File: src/rtl/uart_rx_pkg.sv
// Shared FSM state type, oversampling constants and baud divisor helper
// for the UART receiver.
package uart_rx_pkg;

    typedef enum logic [2:0] {
        IDLE   = 3'd0,
        START  = 3'd1,
        DATA   = 3'd2,
        PARITY = 3'd3,
        STOP   = 3'd4
    } rx_state_e;

    localparam int BAUD_9600   = 32'd9600;
    localparam int BAUD_19200  = 32'd19200;
    localparam int BAUD_57600  = 32'd57600;
    localparam int BAUD_115200 = 32'd115200;

    localparam int OVERSAMPLE = 32'd16;
    localparam int MID_SAMPLE = 32'd7;

    localparam logic [3:0] MID_SAMPLE_CNT  = 4'(MID_SAMPLE);
    localparam logic [3:0] LAST_SAMPLE_CNT = 4'(OVERSAMPLE - 32'd1);

    // Clock cycles per oversampling tick for the selected baud rate
    function automatic logic [15:0] baud_divisor(input int clk_hz, input logic [1:0] sel);
        int baud;
        case (sel)
            2'b00:   baud = BAUD_9600;
            2'b01:   baud = BAUD_19200;
            2'b10:   baud = BAUD_57600;
            2'b11:   baud = BAUD_115200;
            default: baud = BAUD_115200;
        endcase
        return 16'(clk_hz / (baud * OVERSAMPLE));
    endfunction

endpackage

File: src/rtl/uart_rx_fifo.sv
// First-word-fall-through byte FIFO for received characters; the head byte
// is presented without a read strobe and reads as 0x00 while empty.
module uart_rx_fifo #(
    parameter int DEPTH = 64
) (
    input  logic                       clk,
    input  logic                       rst_n,
    input  logic                       push,
    input  logic [7:0]                 push_data,
    input  logic                       pop,
    output logic [7:0]                 head_data,
    output logic                       valid,
    output logic                       full,
    output logic [$clog2(DEPTH):0]     level
);

    localparam int AW = $clog2(DEPTH);
    localparam logic [AW-1:0] PTR_ONE   = {{(AW-1){1'b0}}, 1'b1};
    localparam logic [AW:0]   CNT_ONE   = {{AW{1'b0}}, 1'b1};
    localparam logic [AW:0]   DEPTH_CNT = (AW+1)'(DEPTH);

    logic [7:0]    mem_r [DEPTH];
    logic [AW-1:0] wr_ptr_r;
    logic [AW-1:0] rd_ptr_r;
    logic [AW:0]   count_r;
    logic [AW:0]   count_nxt_s;
    logic          valid_r;
    logic          full_s;
    logic          pop_s;
    logic          wr_s;

    assign full_s = (count_r == DEPTH_CNT);
    assign pop_s  = pop & valid_r;
    // A push into a full FIFO is only accepted when a pop frees a slot in the same cycle
    assign wr_s   = push & (~full_s | pop_s);

    // Occupancy after this cycle's accepted push/pop
    always_comb begin
        count_nxt_s = count_r;
        if (wr_s && !pop_s) begin
            count_nxt_s = count_r + CNT_ONE;
        end else if (!wr_s && pop_s) begin
            count_nxt_s = count_r - CNT_ONE;
        end else begin
            count_nxt_s = count_r;
        end
    end

    // Storage array
    always_ff @(posedge clk) begin
        if (wr_s) begin
            mem_r[wr_ptr_r] <= push_data;
        end
    end

    // Pointers, occupancy and registered valid
    always_ff @(posedge clk) begin
        if (!rst_n) begin
            wr_ptr_r <= '0;
            rd_ptr_r <= '0;
            count_r  <= '0;
            valid_r  <= 1'b0;
        end else begin
            if (wr_s) begin
                wr_ptr_r <= wr_ptr_r + PTR_ONE;
            end
            if (pop_s) begin
                rd_ptr_r <= rd_ptr_r + PTR_ONE;
            end
            count_r <= count_nxt_s;
            valid_r <= (count_nxt_s != '0);
        end
    end

    assign head_data = valid_r ? mem_r[rd_ptr_r] : 8'h00;
    assign valid     = valid_r;
    assign full      = full_s;
    assign level     = count_r;

endmodule

File: src/rtl/uart_receiver.sv
// UART receiver: synchronizer, 16x oversampling tick generator, frame FSM and
// receive FIFO. Define UART_RX_PARITY_EN for 11-bit frames with even parity.
module uart_receiver
    import uart_rx_pkg::*;
#(
    parameter int CLOCK_FREQ_HZ = 50_000_000,
    parameter int FIFO_DEPTH    = 64
) (
    input  logic                          clock_i,
    input  logic                          reset_n_i,
    input  logic                          uart_rx_i,
    input  logic [1:0]                    baudrate_select_i,
    input  logic                          data_read_i,
    input  logic                          error_clear_i,
    output logic [7:0]                    data_o,
    output logic                          data_valid_o,
    output logic [$clog2(FIFO_DEPTH):0]   data_level_o,
    output logic                          frame_error_o,
    output logic                          overrun_error_o,
    output logic                          parity_error_o
);

`ifdef UART_RX_PARITY_EN
    localparam rx_state_e AFTER_DATA = PARITY;
`else
    localparam rx_state_e AFTER_DATA = STOP;
`endif

    logic        rx_meta_r;
    logic        rx_sync_r;
    logic        rx_prev_r;
    logic        rx_s;
    logic [1:0]  baud_sel_r;
    logic [15:0] divisor_s;
    logic [15:0] tick_cnt_r;
    logic        tick_s;

    rx_state_e   state_r;
    rx_state_e   state_nxt_s;
    logic [3:0]  sample_cnt_r;
    logic [3:0]  sample_nxt_s;
    logic [2:0]  bit_cnt_r;
    logic [2:0]  bit_nxt_s;
    logic [7:0]  shift_r;
    logic [7:0]  shift_nxt_s;
    logic        push_r;
    logic        push_nxt_s;
    logic [7:0]  push_data_r;
    logic        start_det_s;
    logic        frame_set_s;
    logic        overrun_set_s;
    logic        frame_err_r;
    logic        overrun_err_r;
    logic        fifo_full_s;
    logic        fifo_valid_s;
`ifdef UART_RX_PARITY_EN
    logic        parity_set_s;
    logic        parity_err_r;
`endif

    assign rx_s = rx_sync_r;

    // Two-flop synchronizer plus one history flop for falling-edge detection
    always_ff @(posedge clock_i) begin
        if (!reset_n_i) begin
            rx_meta_r <= 1'b1;
            rx_sync_r <= 1'b1;
            rx_prev_r <= 1'b1;
        end else begin
            rx_meta_r <= uart_rx_i;
            rx_sync_r <= rx_meta_r;
            rx_prev_r <= rx_sync_r;
        end
    end

    // Baud select is only taken between frames so a frame never changes rate
    always_ff @(posedge clock_i) begin
        if (!reset_n_i) begin
            baud_sel_r <= 2'b00;
        end else if (state_r == IDLE) begin
            baud_sel_r <= baudrate_select_i;
        end
    end

    assign divisor_s = baud_divisor(CLOCK_FREQ_HZ, baud_sel_r);
    // >= lets the counter recover at once when a faster rate is latched
    assign tick_s    = (tick_cnt_r >= (divisor_s - 16'd1));

    // Oversampling tick counter, phase-aligned to the start edge
    always_ff @(posedge clock_i) begin
        if (!reset_n_i) begin
            tick_cnt_r <= 16'd0;
        end else if (start_det_s || tick_s) begin
            tick_cnt_r <= 16'd0;
        end else begin
            tick_cnt_r <= tick_cnt_r + 16'd1;
        end
    end

    // Frame decoder next-state logic
    always_comb begin
        state_nxt_s  = state_r;
        sample_nxt_s = sample_cnt_r;
        bit_nxt_s    = bit_cnt_r;
        shift_nxt_s  = shift_r;
        push_nxt_s   = 1'b0;
        start_det_s  = 1'b0;
        frame_set_s  = 1'b0;
`ifdef UART_RX_PARITY_EN
        parity_set_s = 1'b0;
`endif
        case (state_r)
            IDLE: begin
                sample_nxt_s = 4'd0;
                if (rx_prev_r && !rx_s) begin
                    start_det_s = 1'b1;
                    state_nxt_s = START;
                end else begin
                    state_nxt_s = IDLE;
                end
            end
            START: begin
                if (tick_s && (sample_cnt_r == MID_SAMPLE_CNT)) begin
                    sample_nxt_s = 4'd0;
                    bit_nxt_s    = 3'd0;
                    state_nxt_s  = rx_s ? IDLE : DATA;
                end else if (tick_s) begin
                    sample_nxt_s = sample_cnt_r + 4'd1;
                end else begin
                    sample_nxt_s = sample_cnt_r;
                end
            end
            DATA: begin
                if (tick_s && (sample_cnt_r == LAST_SAMPLE_CNT)) begin
                    sample_nxt_s = 4'd0;
                    shift_nxt_s  = {rx_s, shift_r[7:1]};
                    if (bit_cnt_r == 3'd7) begin
                        state_nxt_s = AFTER_DATA;
                    end else begin
                        bit_nxt_s = bit_cnt_r + 3'd1;
                    end
                end else if (tick_s) begin
                    sample_nxt_s = sample_cnt_r + 4'd1;
                end else begin
                    sample_nxt_s = sample_cnt_r;
                end
            end
`ifdef UART_RX_PARITY_EN
            PARITY: begin
                if (tick_s && (sample_cnt_r == LAST_SAMPLE_CNT)) begin
                    sample_nxt_s = 4'd0;
                    parity_set_s = (rx_s != (^shift_r));
                    state_nxt_s  = STOP;
                end else if (tick_s) begin
                    sample_nxt_s = sample_cnt_r + 4'd1;
                end else begin
                    sample_nxt_s = sample_cnt_r;
                end
            end
`endif
            STOP: begin
                if (tick_s && (sample_cnt_r == LAST_SAMPLE_CNT)) begin
                    sample_nxt_s = 4'd0;
                    state_nxt_s  = IDLE;
                    if (rx_s) begin
                        push_nxt_s = 1'b1;
                    end else begin
                        frame_set_s = 1'b1;
                    end
                end else if (tick_s) begin
                    sample_nxt_s = sample_cnt_r + 4'd1;
                end else begin
                    sample_nxt_s = sample_cnt_r;
                end
            end
            default: begin
                state_nxt_s  = IDLE;
                sample_nxt_s = 4'd0;
            end
        endcase
    end

    // Frame decoder state and datapath registers
    always_ff @(posedge clock_i) begin
        if (!reset_n_i) begin
            state_r      <= IDLE;
            sample_cnt_r <= 4'd0;
            bit_cnt_r    <= 3'd0;
            shift_r      <= 8'h00;
            push_r       <= 1'b0;
            push_data_r  <= 8'h00;
        end else begin
            state_r      <= state_nxt_s;
            sample_cnt_r <= sample_nxt_s;
            bit_cnt_r    <= bit_nxt_s;
            shift_r      <= shift_nxt_s;
            push_r       <= push_nxt_s;
            push_data_r  <= shift_r;
        end
    end

    uart_rx_fifo #(
        .DEPTH(FIFO_DEPTH)
    ) u_fifo (
        .clk       (clock_i),
        .rst_n     (reset_n_i),
        .push      (push_r),
        .push_data (push_data_r),
        .pop       (data_read_i),
        .head_data (data_o),
        .valid     (fifo_valid_s),
        .full      (fifo_full_s),
        .level     (data_level_o)
    );

    assign data_valid_o  = fifo_valid_s;
    assign overrun_set_s = push_r & fifo_full_s & ~(data_read_i & fifo_valid_s);

    // Sticky error flags; a new error in the clear cycle keeps the flag set
    always_ff @(posedge clock_i) begin
        if (!reset_n_i) begin
            frame_err_r   <= 1'b0;
            overrun_err_r <= 1'b0;
        end else begin
            if (frame_set_s) begin
                frame_err_r <= 1'b1;
            end else if (error_clear_i) begin
                frame_err_r <= 1'b0;
            end
            if (overrun_set_s) begin
                overrun_err_r <= 1'b1;
            end else if (error_clear_i) begin
                overrun_err_r <= 1'b0;
            end
        end
    end

`ifdef UART_RX_PARITY_EN
    // Sticky parity flag
    always_ff @(posedge clock_i) begin
        if (!reset_n_i) begin
            parity_err_r <= 1'b0;
        end else if (parity_set_s) begin
            parity_err_r <= 1'b1;
        end else if (error_clear_i) begin
            parity_err_r <= 1'b0;
        end
    end
    assign parity_error_o = parity_err_r;
`else
    assign parity_error_o = 1'b0;
`endif

    assign frame_error_o   = frame_err_r;
    assign overrun_error_o = overrun_err_r;

endmodule
File: config.mk
export PLATFORM = ihp-sg13g2
export DESIGN_NAME = uart_receiver
export DESIGN_NICKNAME = d
export VERILOG_FILES = /design/src/rtl/uart_rx_pkg.sv /design/src/rtl/uart_rx_fifo.sv /design/src/rtl/uart_receiver.sv
export SDC_FILE = /design/constraint.sdc
export NUM_CORES = 1
export LEC_CHECK = 0
export ABC_AREA = 0
export BUFFER_PORTS_ARGS = -buffer_cell sg13g2_buf_2
export CAP_MARGIN = 10
export CORE_MARGIN = 17
export CORE_UTILIZATION = 38
export DETAILED_ROUTE_END_ITERATION = 8
export PLACE_DENSITY = 0.58
export REMOVE_ABC_BUFFERS = 1
export SYNTH_ARGS = -nofsm -noshare
export SYNTH_HDL_FRONTEND = slang
export SYNTH_SLANG_ARGS = --single-unit
File: constraint.sdc
create_clock -name clock_i -period 2.3 [get_ports clock_i]
set_input_delay 0.345 -clock clock_i [delete_from_list [all_inputs] [get_ports clock_i]]
set_output_delay 0.345 -clock clock_i [all_outputs]
set_load 0.02 [all_outputs]
==> impl_metrics.sql, run 1 <==
INSERT INTO impl_metrics (metric_group, metric, value, unit) VALUES
('logic_synthesis', 'yosys.area.top_type_share', '0.563', ''),
('setup_path', 'worst-setup-path-type', 'flop to output pin', ''),
('job', 'timing.max_cap.violations', '0', ''),
('logic_synthesis', 'post-synth-top-count-cell', 'sg13g2_dfrbpq_1', ''),
('logic_synthesis', 'cell_types_with_the_highest_counts_after_synthesis', '588 x sg13g2_dfrbpq_1, 561 x sg13g2_mux2_1, 132 x sg13g2_mux4_1, 98 x sg13g2_buf_1, 82 x sg13g2_nand2_1', ''),
('timing', 'layout_min_cycle_time', '2290', 'ps'),
('setup_path', 'r2r_slack', '300', 'ps'),
('setup_path', 'worstRegToRegCells', '8', ''),
('pwr', 'power_density', '409', 'mW/mm^2'),
('logic_synthesis', 'synthesis.area', '0.0512', 'sq mm'),
('floorplanning', 'die_area', '0.161', 'sq mm'),
('setup_path', 'timing.rr.end', 'u_fifo.mem_r[45][2]$_DFFE_PP_', ''),
('global_routing', 'grt_max_degree', '17', ''),
('clock_tree', 'cts.sinks', '588', ''),
('outcome', 'outcome', 'finished, violations left', ''),
('logic_synthesis', 'postSynthRegisterBits', '588', ''),
('global_routing', 'grt_antenna_before_repair', '0', ''),
('clock_tree', 'clk_root_buffer_cell', 'sg13g2_buf_16', ''),
('place', 'portBuffers', '24', ''),
('global_routing', 'grt_overflow', '0', ''),
('clock_tree', 'tritoncts', 'done', ''),
('logic_synthesis', 'synth_area_leader_cell', 'sg13g2_dfrbpq_1', ''),
('setup_path', 'timing.critical_path.slowest_stage_cell', 'sg13g2_mux4_1', ''),
('timing', 'setup_repair_after_global_routing_missed_its_margin', 'true', ''),
('cells_and_area', 'fin_util', '0.452', ''),
('logic_synthesis', 'yosys_warnings', '1', ''),
('logic_synthesis', 'postSynthCellCount', '2010', ''),
('clock_tree', 'clock_tree.htree_level_count', '4', ''),
('logic_synthesis', 'synth_flop_cell', 'sg13g2_dfrbpq_1', ''),
('cells_and_area', 'design.final.nets', '2725', ''),
('setup_path', 'worstPathRequired', '1960', 'ps'),
('floorplanning', 'dieWidth', '401', 'microns'),
('floorplanning', 'floorplan.rows', '96', ''),
('place', 'place_congestion', '0.450', ''),
('worst_hold_path', 'timing.hold.worst_endpoint', 'rx_meta_r$_SDFF_PN1_', ''),
('route', 'post_drt_wl_per_cell', '36.5', 'microns'),
('route', 'drt.antenna.violating_nets', '0', ''),
('timing', 'final.setup_skew', '16.0', 'ps'),
('floorplanning', 'floorplan.tapcells', '0', ''),
('timing', 'slew-limit-headroom', '0.640', ''),
('timing', 'max_slew.worst_pin.slew', '903', 'ps'),
('route', 'vias_per_cell', '5.95', ''),
('global_routing', 'global_route_wire_length_before_repair', '146000', 'microns'),
('outcome', 'failed_checks', 'fanout limit', ''),
('floorplanning', 'core-area', '0.133', 'sq mm'),
('clock_tree', 'cts_inserted_buffers', '91', ''),
('logic_synthesis', 'proportion_of_synthesized_chip_area_in_sequential_cells', '0.563', ''),
('setup_path', 'worstPathArrival', '1940', 'ps'),
('timing', 'final.setup.worst_slack', '10.5', 'ps'),
('worst_hold_path', 'worst_hold_startpoint', 'reset_n_i', ''),
('place', 'dp.cells', '2619', ''),
('setup_path', 'regToRegStartpoint', 'u_fifo.level[3]$_SDFF_PN0_', ''),
('timing', 'final_max_slew_viol_count', '0', ''),
('setup_path', 'endpoint_kind', 'output pin', ''),
('floorplanning', 'floorplan.initialDensity', '0.385', ''),
('logic_synthesis', 'synth.area.top_cells', 'sg13g2_dfrbpq_1 56%, sg13g2_mux2_1 20%, sg13g2_mux4_1 9.8%, sg13g2_buf_4 2.2%, sg13g2_buf_1 1.4%', ''),
('clock_tree', 'clk_pin_slew', '20', 'ps'),
('timing', 'finalHoldViolCount', '0', ''),
('floorplanning', 'die_height', '401', 'microns'),
('logic_synthesis', 'syn-mean-instance-area', '25.5', 'sq um'),
('pwr', 'vdd.ir_drop.worst', '0.00713', 'V'),
('cells_and_area', 'drive_gt1_frac', '0.100', ''),
('global_routing', 'grtUsageTotal', '0.0808', ''),
('clock_tree', 'ctsLongestPathBuffers', '3', ''),
('route', 'routed-via-count', '16212', ''),
('cells_and_area', 'layout-area-overhead-vs-synth', '17.4', '%'),
('cells_and_area', 'layoutNonFillerInstCount', '2723', ''),
('route', 'route.detailed.drc', '0', ''),
('setup_path', 'startpoint_type', 'flop', ''),
('timing', 'fanout_violations', '1', ''),
('clock_tree', 'worstSkewPairLatency', '350', 'ps');
stage by stage:
step | total power, mW | instance area [sq um] | hold slack (ps) | TNS (ps)
CTS | 24.6 | 60000 | 93.9 | -85.5
finish | 24.6 | 60100 | 154 | 0
global route | 25.2 | 60100 | 110 | -577
detailed placement | 15.3 | 55100 | 265 | 0
global placement | 15.3 | 55100 | 257 | -189
floorplan | 15.3 | 52800 | 252 | -18370
cells in the final DEF, fill, tap and decap left out, drive strengths merged:
| cell | netlist | final |
|---|---|---|
| and3 | 6 | 6 |
| dfrbpq | 588 | 588 |
| nand3 | 28 | 28 |
| buf | 246 | 364 |
| o21ai | 31 | 31 |
| nand4 | 12 | 12 |
| a22oi | 14 | 14 |
| xor2 | 11 | 11 |
| nor2b | 28 | 28 |
| and4 | 1 | 1 |
| nor2 | 75 | 75 |
| nor3 | 24 | 24 |
| tielo | 1 | 8 |
| a21o | 7 | 7 |
| or4 | 1 | 1 |
| a21oi | 34 | 34 |
| nand2 | 90 | 90 |
| mux4 | 132 | 132 |
| and2 | 27 | 27 |
| inv | 17 | 18 |
| tiehi | 1 | 588 |
| or3 | 2 | 2 |
| a221oi | 7 | 7 |
| nand3b | 5 | 5 |
| nand2b | 29 | 29 |
| nor4 | 4 | 4 |
| xnor2 | 17 | 17 |
| or2 | 11 | 11 |
| mux2 | 561 | 561 |
cell type report:
class	count	area, sq um	share of cell area
clock buffers	97	4400	0.0732
inverters	17	96.2	0.00160
repair buffers	267	2860	0.0476
tie cells	596	4330	0.0719
multi-input cells	1157	19600	0.326
clock inverters	1	10.9	0.000181
flip-flops and latches	588	28800	0.479
critical path, delay by kind of cell, from the launching register on:
kind                   cells  cell delay [ps]
AO/OA/AOI/OAI              1              220
AND/OR/NAND/NOR            1              210
multiplexers               3              590
flip-flops                 1              210
buffers and inverters      3              370
flip-flops by register name, indices dropped and copies added, names as in the netlist, named ones only:
signal	flops
overrun_error_o	1
u_fifo.mem_r	512
u_fifo.wr_ptr_r	6
tick_cnt_r	16
push_r	1
frame_error_o	1
rx_s	1
baud_sel_r	2
u_fifo.rd_ptr_r	6
sample_cnt_r	4
rx_prev_r	1
u_fifo.valid	1
push_data_r	8
rx_meta_r	1
bit_cnt_r	3
state_r	3
u_fifo.level	7
shift_r	8
per-layer routing:
layer / track usage / vias up / wire, microns
Metal1: - / 8583 / -
Metal3: 0.133 / 143 / 44900
Metal4: 0.000234 / 0 / 986
Metal5: 0 / - / 0
Metal2: 0.196 / 7486 / 53400
power by group:
group / internal [mW] / switching [mW]
clock: 6.12 / 3.13
combinational: 0.709 / 0.631
sequential: 13.9 / 0.0548
total: 20.8 / 3.82
timing repair:
action                                  in CTS  in global routing
gates cloned                                 0                  0
resized for setup                           61                 23
hold buffers                                 0                  0
endpoints found under the setup margin       8                 16
setup buffers                                6                  0
pin swaps                                    8                  4
worst max path at each step:
stage / start / end / slack (ps) / cells past startpoint
2_1_floorplan: flop / data_o[1] / -2370 / 5
3_3_place_gp: data_read_i / u_fifo.mem_r[56][1]$_DFFE_PP_ / -30 / 8
3_5_place_dp: data_read_i / u_fifo.mem_r[20][7]$_DFFE_PP_ / 2 / 8
4_1_cts: flop / data_o[4] / -50 / 8
5_1_grt: flop / data_o[4] / -130 / 8
6_report: flop / data_o[4] / 10 / 8
logic make-up after synthesis:
kind of cell,synth area share
multiplexers,0.297
XOR/XNOR,0.00794
AO/OA/AOI/OAI,0.0184
flip-flops,0.563
buffers and inverters,0.0552
AND/OR/NAND/NOR,0.0587
other,0.000283
Note: power is estimated with default switching activity, not from simulation.
==> run 2: changes to the inputs <==
--- a/config.mk
+++ b/config.mk
@@ -5,7 +5,7 @@
 export SDC_FILE = /design/constraint.sdc
 export NUM_CORES = 1
 export LEC_CHECK = 0
-export ABC_AREA = 0
+export ABC_AREA = 1
 export BUFFER_PORTS_ARGS = -buffer_cell sg13g2_buf_2
 export CAP_MARGIN = 10
 export CORE_MARGIN = 17
==> run 2 against run 1 <==
Against the previous run: utilization up 1.2 points; synthesized cell count up 65%; maximum frequency down 2.1%; register-to-register slack better by 170 ps; the flow finishes with violations (fanout limit, setup timing).
==> impl_metrics.sql, run 2 <==
INSERT INTO impl_metrics (metric_group, metric, value, unit) VALUES
('setup_path', 'crit_path_cell_trace', 'buf_16, buf_16, buf_16, buf_8, a21o_1, a21oi_2, o21ai_1, a21oi_2, nand3b_1, a221oi_1, buf_2', ''),
('cells_and_area', 'reg.largest.list', 'u_fifo.mem_r x512, tick_cnt_r x16', ''),
('timing', 'setup_repair_after_global_routing_missed_its_margin', 'true', ''),
('logic_synthesis', 'synthesis.area', '0.0523', 'sq mm'),
('cells_and_area', 'layout-area-overhead-vs-synth', '20.3', '%'),
('timing', 'fmax', '0.428', 'GHz'),
('setup_path', 'worst-setup-path-type', 'flop to output pin', ''),
('logic_synthesis', 'cell_types_with_the_highest_counts_after_synthesis', '718 x sg13g2_o21ai_1, 651 x sg13g2_nand2_1, 588 x sg13g2_dfrbpq_1, 261 x sg13g2_a21oi_1, 227 x sg13g2_inv_1', ''),
('logic_synthesis', 'yosys.area.top_type_share', '0.550', ''),
('cells_and_area', 'area.sequential', '0.0288', 'sq mm'),
('timing', 'setup_tns', '-64.3', 'ps'),
('cells_and_area', 'most-common-layout-cells', '718 x sg13g2_o21ai_1, 649 x sg13g2_nand2_1, 588 x sg13g2_tiehi', ''),
('setup_path', 'endpoint_kind', 'output pin', ''),
('setup_path', 'cpMostUsedCell', 'sg13g2_buf_16', ''),
('pwr', 'power_density', '402', 'mW/mm^2'),
('worst_hold_path', 'worst_hold_startpoint', 'uart_rx_i', ''),
('floorplanning', 'dieWidth', '405', 'microns'),
('setup_path', 'r2r_slack', '470', 'ps'),
('global_routing', 'grt_antenna_before_repair', '0', ''),
('route', 'drt.antenna.violating_nets', '0', ''),
('clock_tree', 'clk_pin_slew', '20', 'ps'),
('route', 'drt-metal2-wl', '55400', 'microns'),
('setup_path', 'worstPathArrival', '1990', 'ps'),
('clock_tree', 'cts.sinks', '588', ''),
('global_routing', 'global_route_wire_length_before_repair', '170000', 'microns'),
('clock_tree', 'cts_inserted_buffers', '91', ''),
('setup_path', 'crit_path_max_incr_delay', '280', 'ps'),
('setup_path', 'worstPathRequired', '1960', 'ps'),
('clock_tree', 'worstSkewPairLatency', '340', 'ps'),
('route', 'dr_wl_metal4', '2570', 'microns'),
('global_routing', 'first_global_vias', '24251', ''),
('timing', 'max_slew.worst_pin.slew', '679', 'ps'),
('logic_synthesis', 'postSynthRegisterBits', '588', ''),
('floorplanning', 'die_height', '405', 'microns'),
('cells_and_area', 'n_diodes', '0', ''),
('cells_and_area', 'fillerInstances', '8115', ''),
('place', 'place_congestion', '0.466', ''),
('clock_tree', 'clk_root_buffer_cell', 'sg13g2_buf_16', ''),
('setup_path', 'regToRegStartpoint', 'u_fifo.level[1]$_SDFF_PN0_', ''),
('cells_and_area', 'number_of_flip_flops_in_the_largest_register', '512', ''),
('logic_synthesis', 'proportion_of_synthesized_chip_area_in_sequential_cells', '0.550', ''),
('timing', 'layout_worst_path_cycle_share', '1.02', ''),
('timing', 'layout_min_cycle_time', '2340', 'ps'),
('global_routing', 'grt_overflow', '0', ''),
('outcome', 'outcome', 'finished, violations left', ''),
('cells_and_area', 'top_register', 'u_fifo.mem_r', ''),
('clock_tree', 'hold_buffers', '0', ''),
('worst_hold_path', 'min_delay_path_class', 'primary input to flop', ''),
('global_routing', 'grt_max_degree', '17', ''),
('setup_path', 'worstRegToRegCells', '11', ''),
('floorplanning', 'pin_count', '26', ''),
('floorplanning', 'die_area', '0.164', 'sq mm'),
('timing', 'slew-limit-headroom', '0.729', ''),
('route', 'route.detailed.drc', '0', ''),
('cells_and_area', 'design.final.nets', '4195', ''),
('timing', 'fanout_violations', '1', ''),
('logic_synthesis', 'syn-mean-instance-area', '15.7', 'sq um'),
('place', 'place_hpwl', '85100', 'microns'),
('logic_synthesis', 'yosys_warnings', '1', ''),
('clock_tree', 'ctsLongestPathBuffers', '3', ''),
('cells_and_area', 'drive_gt1_frac', '0.0904', ''),
('logic_synthesis', 'synthDistinctLibCells', '38', ''),
('cells_and_area', 'multiInputGateArea', '0.0189', 'sq mm'),
('floorplanning', 'floorplan.initialDensity', '0.385', ''),
('timing', 'final.setup_skew', '11.3', 'ps'),
('clock_tree', 'tritoncts', 'done', ''),
('route', 'wl_final', '113000', 'microns'),
('route', 'dr.pass1.iters', '5', ''),
('timing', 'finalHoldViolCount', '0', ''),
('timing', 'final_max_slew_viol_count', '0', ''),
('pwr', 'design_power_total', '25.3', 'mW'),
('setup_path', 'worst-path-max-fanout', '6', ''),
('global_routing', 'grtUsageTotal', '0.0886', ''),
('clock_tree', 'clock_tree.htree_level_count', '4', ''),
('cells_and_area', 'final_common_cell', 'sg13g2_o21ai_1', ''),
('route', 'detailedRoute.firstIterationViolations', '1073', ''),
('route', 'metal3WireLength', '54600', 'microns'),
('logic_synthesis', 'synth.area.top_cells', 'sg13g2_dfrbpq_1 55%, sg13g2_o21ai_1 12%, sg13g2_nand2_1 9.0%, sg13g2_a21oi_1 4.5%, sg13g2_nand3_1 3.4%', ''),
('setup_path', 'critical_path.n_buffers_inverters', '5', ''),
('setup_path', 'timing.rr.end', 'u_fifo.mem_r[60][3]$_DFFE_PP_', ''),
('outcome', 'failed_checks', 'fanout limit, setup timing', ''),
('floorplanning', 'floorplan.rows', '97', ''),
('setup_path', 'timing.critical_path.slowest_stage_cell', 'sg13g2_a221oi_1', ''),
('setup_path', 'startpoint_type', 'flop', ''),
('worst_hold_path', 'hold-path-cell-count', '2', ''),
('logic_synthesis', 'post-synth-top-count-cell', 'sg13g2_o21ai_1', ''),
('job', 'timing.max_cap.violations', '0', ''),
('logic_synthesis', 'synth_flop_cell', 'sg13g2_dfrbpq_1', ''),
('logic_synthesis', 'postSynthCellCount', '3324', ''),
('route', 'routed-via-count', '23719', ''),
('logic_synthesis', 'synth_area_leader_cell', 'sg13g2_dfrbpq_1', ''),
('route', 'vias_per_cell', '5.66', ''),
('floorplanning', 'core-area', '0.136', 'sq mm'),
('timing', 'setup_viol', '3', ''),
('place', 'portBuffers', '24', ''),
('pwr', 'cellLeakagePower', '4870', 'nW'),
('floorplanning', 'floorplan.tapcells', '0', ''),
('route', 'post_drt_wl_per_cell', '26.8', 'microns'),
('pwr', 'vdd.ir_drop.worst', '0.0147', 'V'),
('timing', 'final.setup.worst_slack', '-39.1', 'ps'),
('worst_hold_path', 'timing.hold.worst_endpoint', 'rx_meta_r$_SDFF_PN1_', ''),
('setup_path', 'critical_path.top_delay_family', 'compound AO/OA/AOI/OAI gates', '');
run 2: changes by cell type after synthesis, moves of 27 or more:
cell,delta
sg13g2_a21o_1,+36
sg13g2_a21oi_1,+229
sg13g2_buf_1,+69
sg13g2_buf_2,+27
sg13g2_inv_1,+211
sg13g2_mux2_1,-560
sg13g2_mux4_1,-132
sg13g2_nand2_1,+569
sg13g2_nand2b_1,+69
sg13g2_nand3_1,+170
sg13g2_o21ai_1,+687
run 2: where the power goes:
part / total (mW) / switching [mW] / internal, mW
clock: 9.31 / 3.19 / 6.13
combinational: 1.92 / 1.20 / 0.718
sequential: 14.1 / 0.0725 / 14.0
total: 25.3 / 4.46 / 20.8
run 2: how the worst max path moves through the flow:
stage	start	to	depth (start not counted)
6_report	flop	data_o[6]	11
5_1_grt	flop	data_o[6]	11
4_1_cts	flop	data_o[6]	11
3_5_place_dp	flop	data_o[3]	13
3_3_place_gp	flop	data_o[3]	13
2_1_floorplan	flop	data_o[6]	7
run 2: cell type report:
type,instances,area share
Multi-Input combinational cell,2164,0.300
Inverter,231,0.0205
Tie cell,596,0.0687
Sequential cell,588,0.457
Timing Repair Buffer,516,0.0837
Clock buffer,97,0.0698
Clock inverter,1,0.000173
run 2: metal layers:
layer   GRT usage  up-vias  share of wire
Metal1          -    12552              -
Metal2      0.200    10797           0.49
Metal3      0.158      364           0.48
Metal4   0.000458        6          0.023
Metal5          0        -       0.000089
run 2: timing repair:
item                       CTS  global route
setup endpoints to repair    8             8
pin swaps                   33            58
resized for setup           97            77
setup buffers                6             3
run 2: kinds of logic (layout without fill, tap and decap cells):
family,Yosys count,after routing,synth area share
muxes,1,1,0.000347
xor gates and xnor gates,9,9,0.00250
and+or+nand+nor,1113,1113,0.171
AOI/OAI and AO/OA,1041,1041,0.184
DFF,588,588,0.550
buffers and inverters,570,845,0.0912
other,2,596,0.000277
run 2: metrics by stage:
step	setup slack (ps)	cells	utilization	instance area, sq um	hold WS (ps)
after floorplan	-4970	3579	-	53200	245
after global placement	-68.9	4087	0.423	57500	258
after detailed placement	-84.5	4087	0.423	57500	261
after CTS	-156	4190	0.460	62500	85.1
after global routing	-303	4193	0.464	63000	60.2
final	-39.1	4193	0.464	63000	162
run 2: worst reg2reg max path: cells and delay by family (launching register included):
kind / cells / stage delay (ps)
AOI/OAI and AO/OA: 1 / 100
DFF: 1 / 210
buffers and inverters: 3 / 280
and+or+nand+nor: 7 / 1090
==> run 3: changes to the inputs <==
==> constraint.sdc (replaced) <==
create_clock -name clock_i -period 2.3 [get_ports clock_i]
set_input_delay 0.23 -clock clock_i [delete_from_list [all_inputs] [get_ports clock_i]]
set_output_delay 0.23 -clock clock_i [all_outputs]
set_load 0.02 [all_outputs]
==> run 3 against run 2 <==
Against the previous run: the run ends with fanout limit unresolved; highest routed layer unchanged; critical endpoint is now data_o[1]; flip-flop and latch count stayed put; maximum frequency is 5.2% higher; sequential power hardly changed; combinational power hardly changed; global-route usage is 0.062 points lower; largest power group unchanged; clock-buffer cell count stayed put; sequential share of layout area is 0.15 points lower; utilization is 0.16 points higher; largest cell class unchanged; first-iteration DRC count is 6.4% higher; routed wire length hardly changed; power is 0.12% lower; critical path type unchanged; worst setup slack better by 120 ps.
==> impl_metrics.sql, run 3 (same netlist as run 2, synthesis figures left out) <==
INSERT INTO impl_metrics (metric_group, metric, value, unit) VALUES
('outcome', 'outcome', 'finished, violations left', ''),
('outcome', 'failed_checks', 'fanout limit', ''),
('route', 'wl_final', '113000', 'microns'),
('cells_and_area', 'n_diodes', '0', ''),
('route', 'dr.pass1.iters', '5', ''),
('global_routing', 'global_route_wire_length_before_repair', '168000', 'microns'),
('route', 'route.detailed.drc', '0', ''),
('clock_tree', 'worstSkewPairLatency', '340', 'ps'),
('place', 'place_hpwl', '85000', 'microns'),
('timing', 'fanout_violations', '1', ''),
('worst_hold_path', 'min_delay_path_class', 'primary input to flop', ''),
('route', 'vias_per_cell', '5.67', ''),
('cells_and_area', 'final_common_cell', 'sg13g2_o21ai_1', ''),
('clock_tree', 'clk_root_buffer_cell', 'sg13g2_buf_16', ''),
('timing', 'setup_tns', '0', 'ps'),
('clock_tree', 'tritoncts', 'done', ''),
('place', 'preCtsSetupSlack', '15.4', 'ps'),
('floorplanning', 'die_height', '405', 'microns'),
('setup_path', 'worst-path-max-fanout', '8', ''),
('clock_tree', 'cts.sinks', '588', ''),
('setup_path', 'endpoint_kind', 'output pin', ''),
('setup_path', 'crit_path_cell_trace', 'buf_8, buf_2, buf_16, buf_2, a21oi_1, o21ai_1, nand3_1, nand3_1, a21o_1, nand3_1, a21oi_2, buf_8', ''),
('setup_path', 'worstPathArrival', '1990', 'ps'),
('route', 'post_drt_wl_per_cell', '26.8', 'microns'),
('floorplanning', 'floorplan.tapcells', '0', ''),
('global_routing', 'grt_antenna_before_repair', '0', ''),
('setup_path', 'worst-setup-path-type', 'flop to output pin', ''),
('pwr', 'cellLeakagePower', '4860', 'nW'),
('setup_path', 'crit_path_max_incr_delay', '220', 'ps'),
('clock_tree', 'ctsLongestPathBuffers', '3', ''),
('job', 'timing.max_cap.violations', '0', ''),
('floorplanning', 'core-area', '0.136', 'sq mm'),
('timing', 'final_max_slew_viol_count', '0', ''),
('clock_tree', 'clk_pin_slew', '20', 'ps'),
('route', 'detailedRoute.firstIterationViolations', '1142', ''),
('timing', 'final.setup_skew', '12.1', 'ps'),
('timing', 'hold-worst-slack', '114', 'ps'),
('timing', 'setup_repair_after_global_routing_missed_its_margin', 'true', ''),
('floorplanning', 'floorplan.initialDensity', '0.385', ''),
('cells_and_area', 'drive_gt1_frac', '0.0884', ''),
('floorplanning', 'die_area', '0.164', 'sq mm'),
('global_routing', 'grt_max_degree', '17', ''),
('route', 'routed-via-count', '23806', ''),
('cells_and_area', 'number_of_flip_flops_in_the_largest_register', '512', ''),
('setup_path', 'startpoint_type', 'flop', ''),
('setup_path', 'critical_path.top_delay_family', 'buffers and inverters', ''),
('timing', 'finalHoldViolCount', '0', ''),
('global_routing', 'grt_overflow', '0', ''),
('timing', 'fmax', '0.450', 'GHz'),
('timing', 'max_slew.worst_pin.slew', '614', 'ps'),
('route', 'drt-metal2-wl', '55900', 'microns'),
('clock_tree', 'clock_tree.htree_level_count', '4', ''),
('timing', 'layout_min_cycle_time', '2220', 'ps'),
('pwr', 'power_density', '400', 'mW/mm^2'),
('route', 'metal3WireLength', '53600', 'microns'),
('timing', 'final.setup.worst_slack', '77.4', 'ps'),
('pwr', 'vdd.ir_drop.worst', '0.0145', 'V'),
('timing', 'slew-limit-headroom', '0.755', ''),
('setup_path', 'cpMostUsedCell', 'sg13g2_nand3_1', ''),
('global_routing', 'grtUsageTotal', '0.0880', ''),
('route', 'top_layer', 'Metal5', ''),
('place', 'portBuffers', '24', ''),
('cells_and_area', 'layout-area-overhead-vs-synth', '20.8', '%'),
('floorplanning', 'pin_count', '26', ''),
('floorplanning', 'dieWidth', '405', 'microns'),
('cells_and_area', 'design.final.nets', '4199', ''),
('cells_and_area', 'reg.largest.list', 'u_fifo.mem_r x512, tick_cnt_r x16', ''),
('timing', 'layout_worst_path_cycle_share', '0.966', ''),
('cells_and_area', 'top_register', 'u_fifo.mem_r', ''),
('cells_and_area', 'most-common-layout-cells', '718 x sg13g2_o21ai_1, 647 x sg13g2_nand2_1, 588 x sg13g2_tiehi', ''),
('timing', 'setup_viol', '0', ''),
('setup_path', 'critical_path.n_buffers_inverters', '5', ''),
('floorplanning', 'floorplan.rows', '97', ''),
('route', 'dr_wl_metal4', '3040', 'microns'),
('global_routing', 'first_global_vias', '23763', ''),
('setup_path', 'worstPathRequired', '2070', 'ps'),
('clock_tree', 'cts_inserted_buffers', '91', ''),
('setup_path', 'timing.critical_path.slowest_stage_cell', 'sg13g2_dfrbpq_2', ''),
('route', 'drt.antenna.violating_nets', '0', ''),
('place', 'place_congestion', '0.472', '');
[run 3: cell types whose count changed in the layout (fill, tap and decap cells not counted), sizes merged]
cell / before / now
buf: 613 / 614
dlygate4sd3: 0 / 3
[run 3: layout make-up]
cell class / instances / area (sq um)
fillers: 8091 / 72700
flip-flops and latches: 588 / 28800
multi-input cells: 2164 / 18900
repair buffers: 520 / 5440
clock buffers: 97 / 4400
tie cells: 596 / 4330
inverters: 231 / 1310
clock inverters: 1 / 10.9
[run 3: worst register-to-register path: stages (launching register included)]
cell and delay, ps:
sg13g2_dfrbpq_1 260, sg13g2_nor3_2 80, sg13g2_nand4_1 60, sg13g2_and2_1 200, sg13g2_inv_4 60, sg13g2_nor2_1 100
sg13g2_and2_1 380, sg13g2_nand2_1 340, sg13g2_buf_2 200, sg13g2_o21ai_1 110
[run 3: report_power, final]
part           switching (mW)  internal, mW
Clock                    3.17          6.12
Combinational            1.18         0.735
Sequential             0.0735          14.0
[run 3: metal layers]
layer	vias up	global-route usage
Metal5	-	0
Metal4	4	0.000432
Metal3	410	0.154
Metal2	10820	0.201
Metal1	12572	-
[run 3: final timing paths]
| kind | from | to | depth (start not counted) | slack, ps |
|---|---|---|---|---|
| worst max register to register | u_fifo.level[2]$_SDFF_PN0_ | u_fifo.mem_r[60][3]$_DFFE_PP_ | 9 | 380 |
| worst max-delay path | flop | data_o[1] | 12 | 80 |
| worst min-delay path | error_clear_i | overrun_error_o$_SDFFE_PN0P_ | 4 | 110 |
| worst min register to register | rx_meta_r$_SDFF_PN1_ | rx_s$_SDFF_PN1_ | 1 | 260 |
[run 3: stage by stage]
step,instance area [sq um],cells,total power [mW],utilization
6_report,63200,4197,25.3,0.465
3_5_place_dp,57400,4083,15.9,0.422
2_1_floorplan,53200,3579,15.4,-
4_1_cts,62500,4186,25.3,0.460
5_1_grt,63200,4197,26.0,0.465
3_3_place_gp,57400,4083,15.9,0.422
[run 3: what timing repair did]
| action | CTS | global route |
|---|---|---|
| hold buffers | 1 | 2 |
| hold endpoints to repair | 1 | 2 |
| pin swaps | 37 | 50 |
| setup endpoints to repair | 8 | 8 |
| setup buffers | 5 | 9 |
| gates cloned | 0 | 0 |
| gates resized for setup | 109 | 91 |
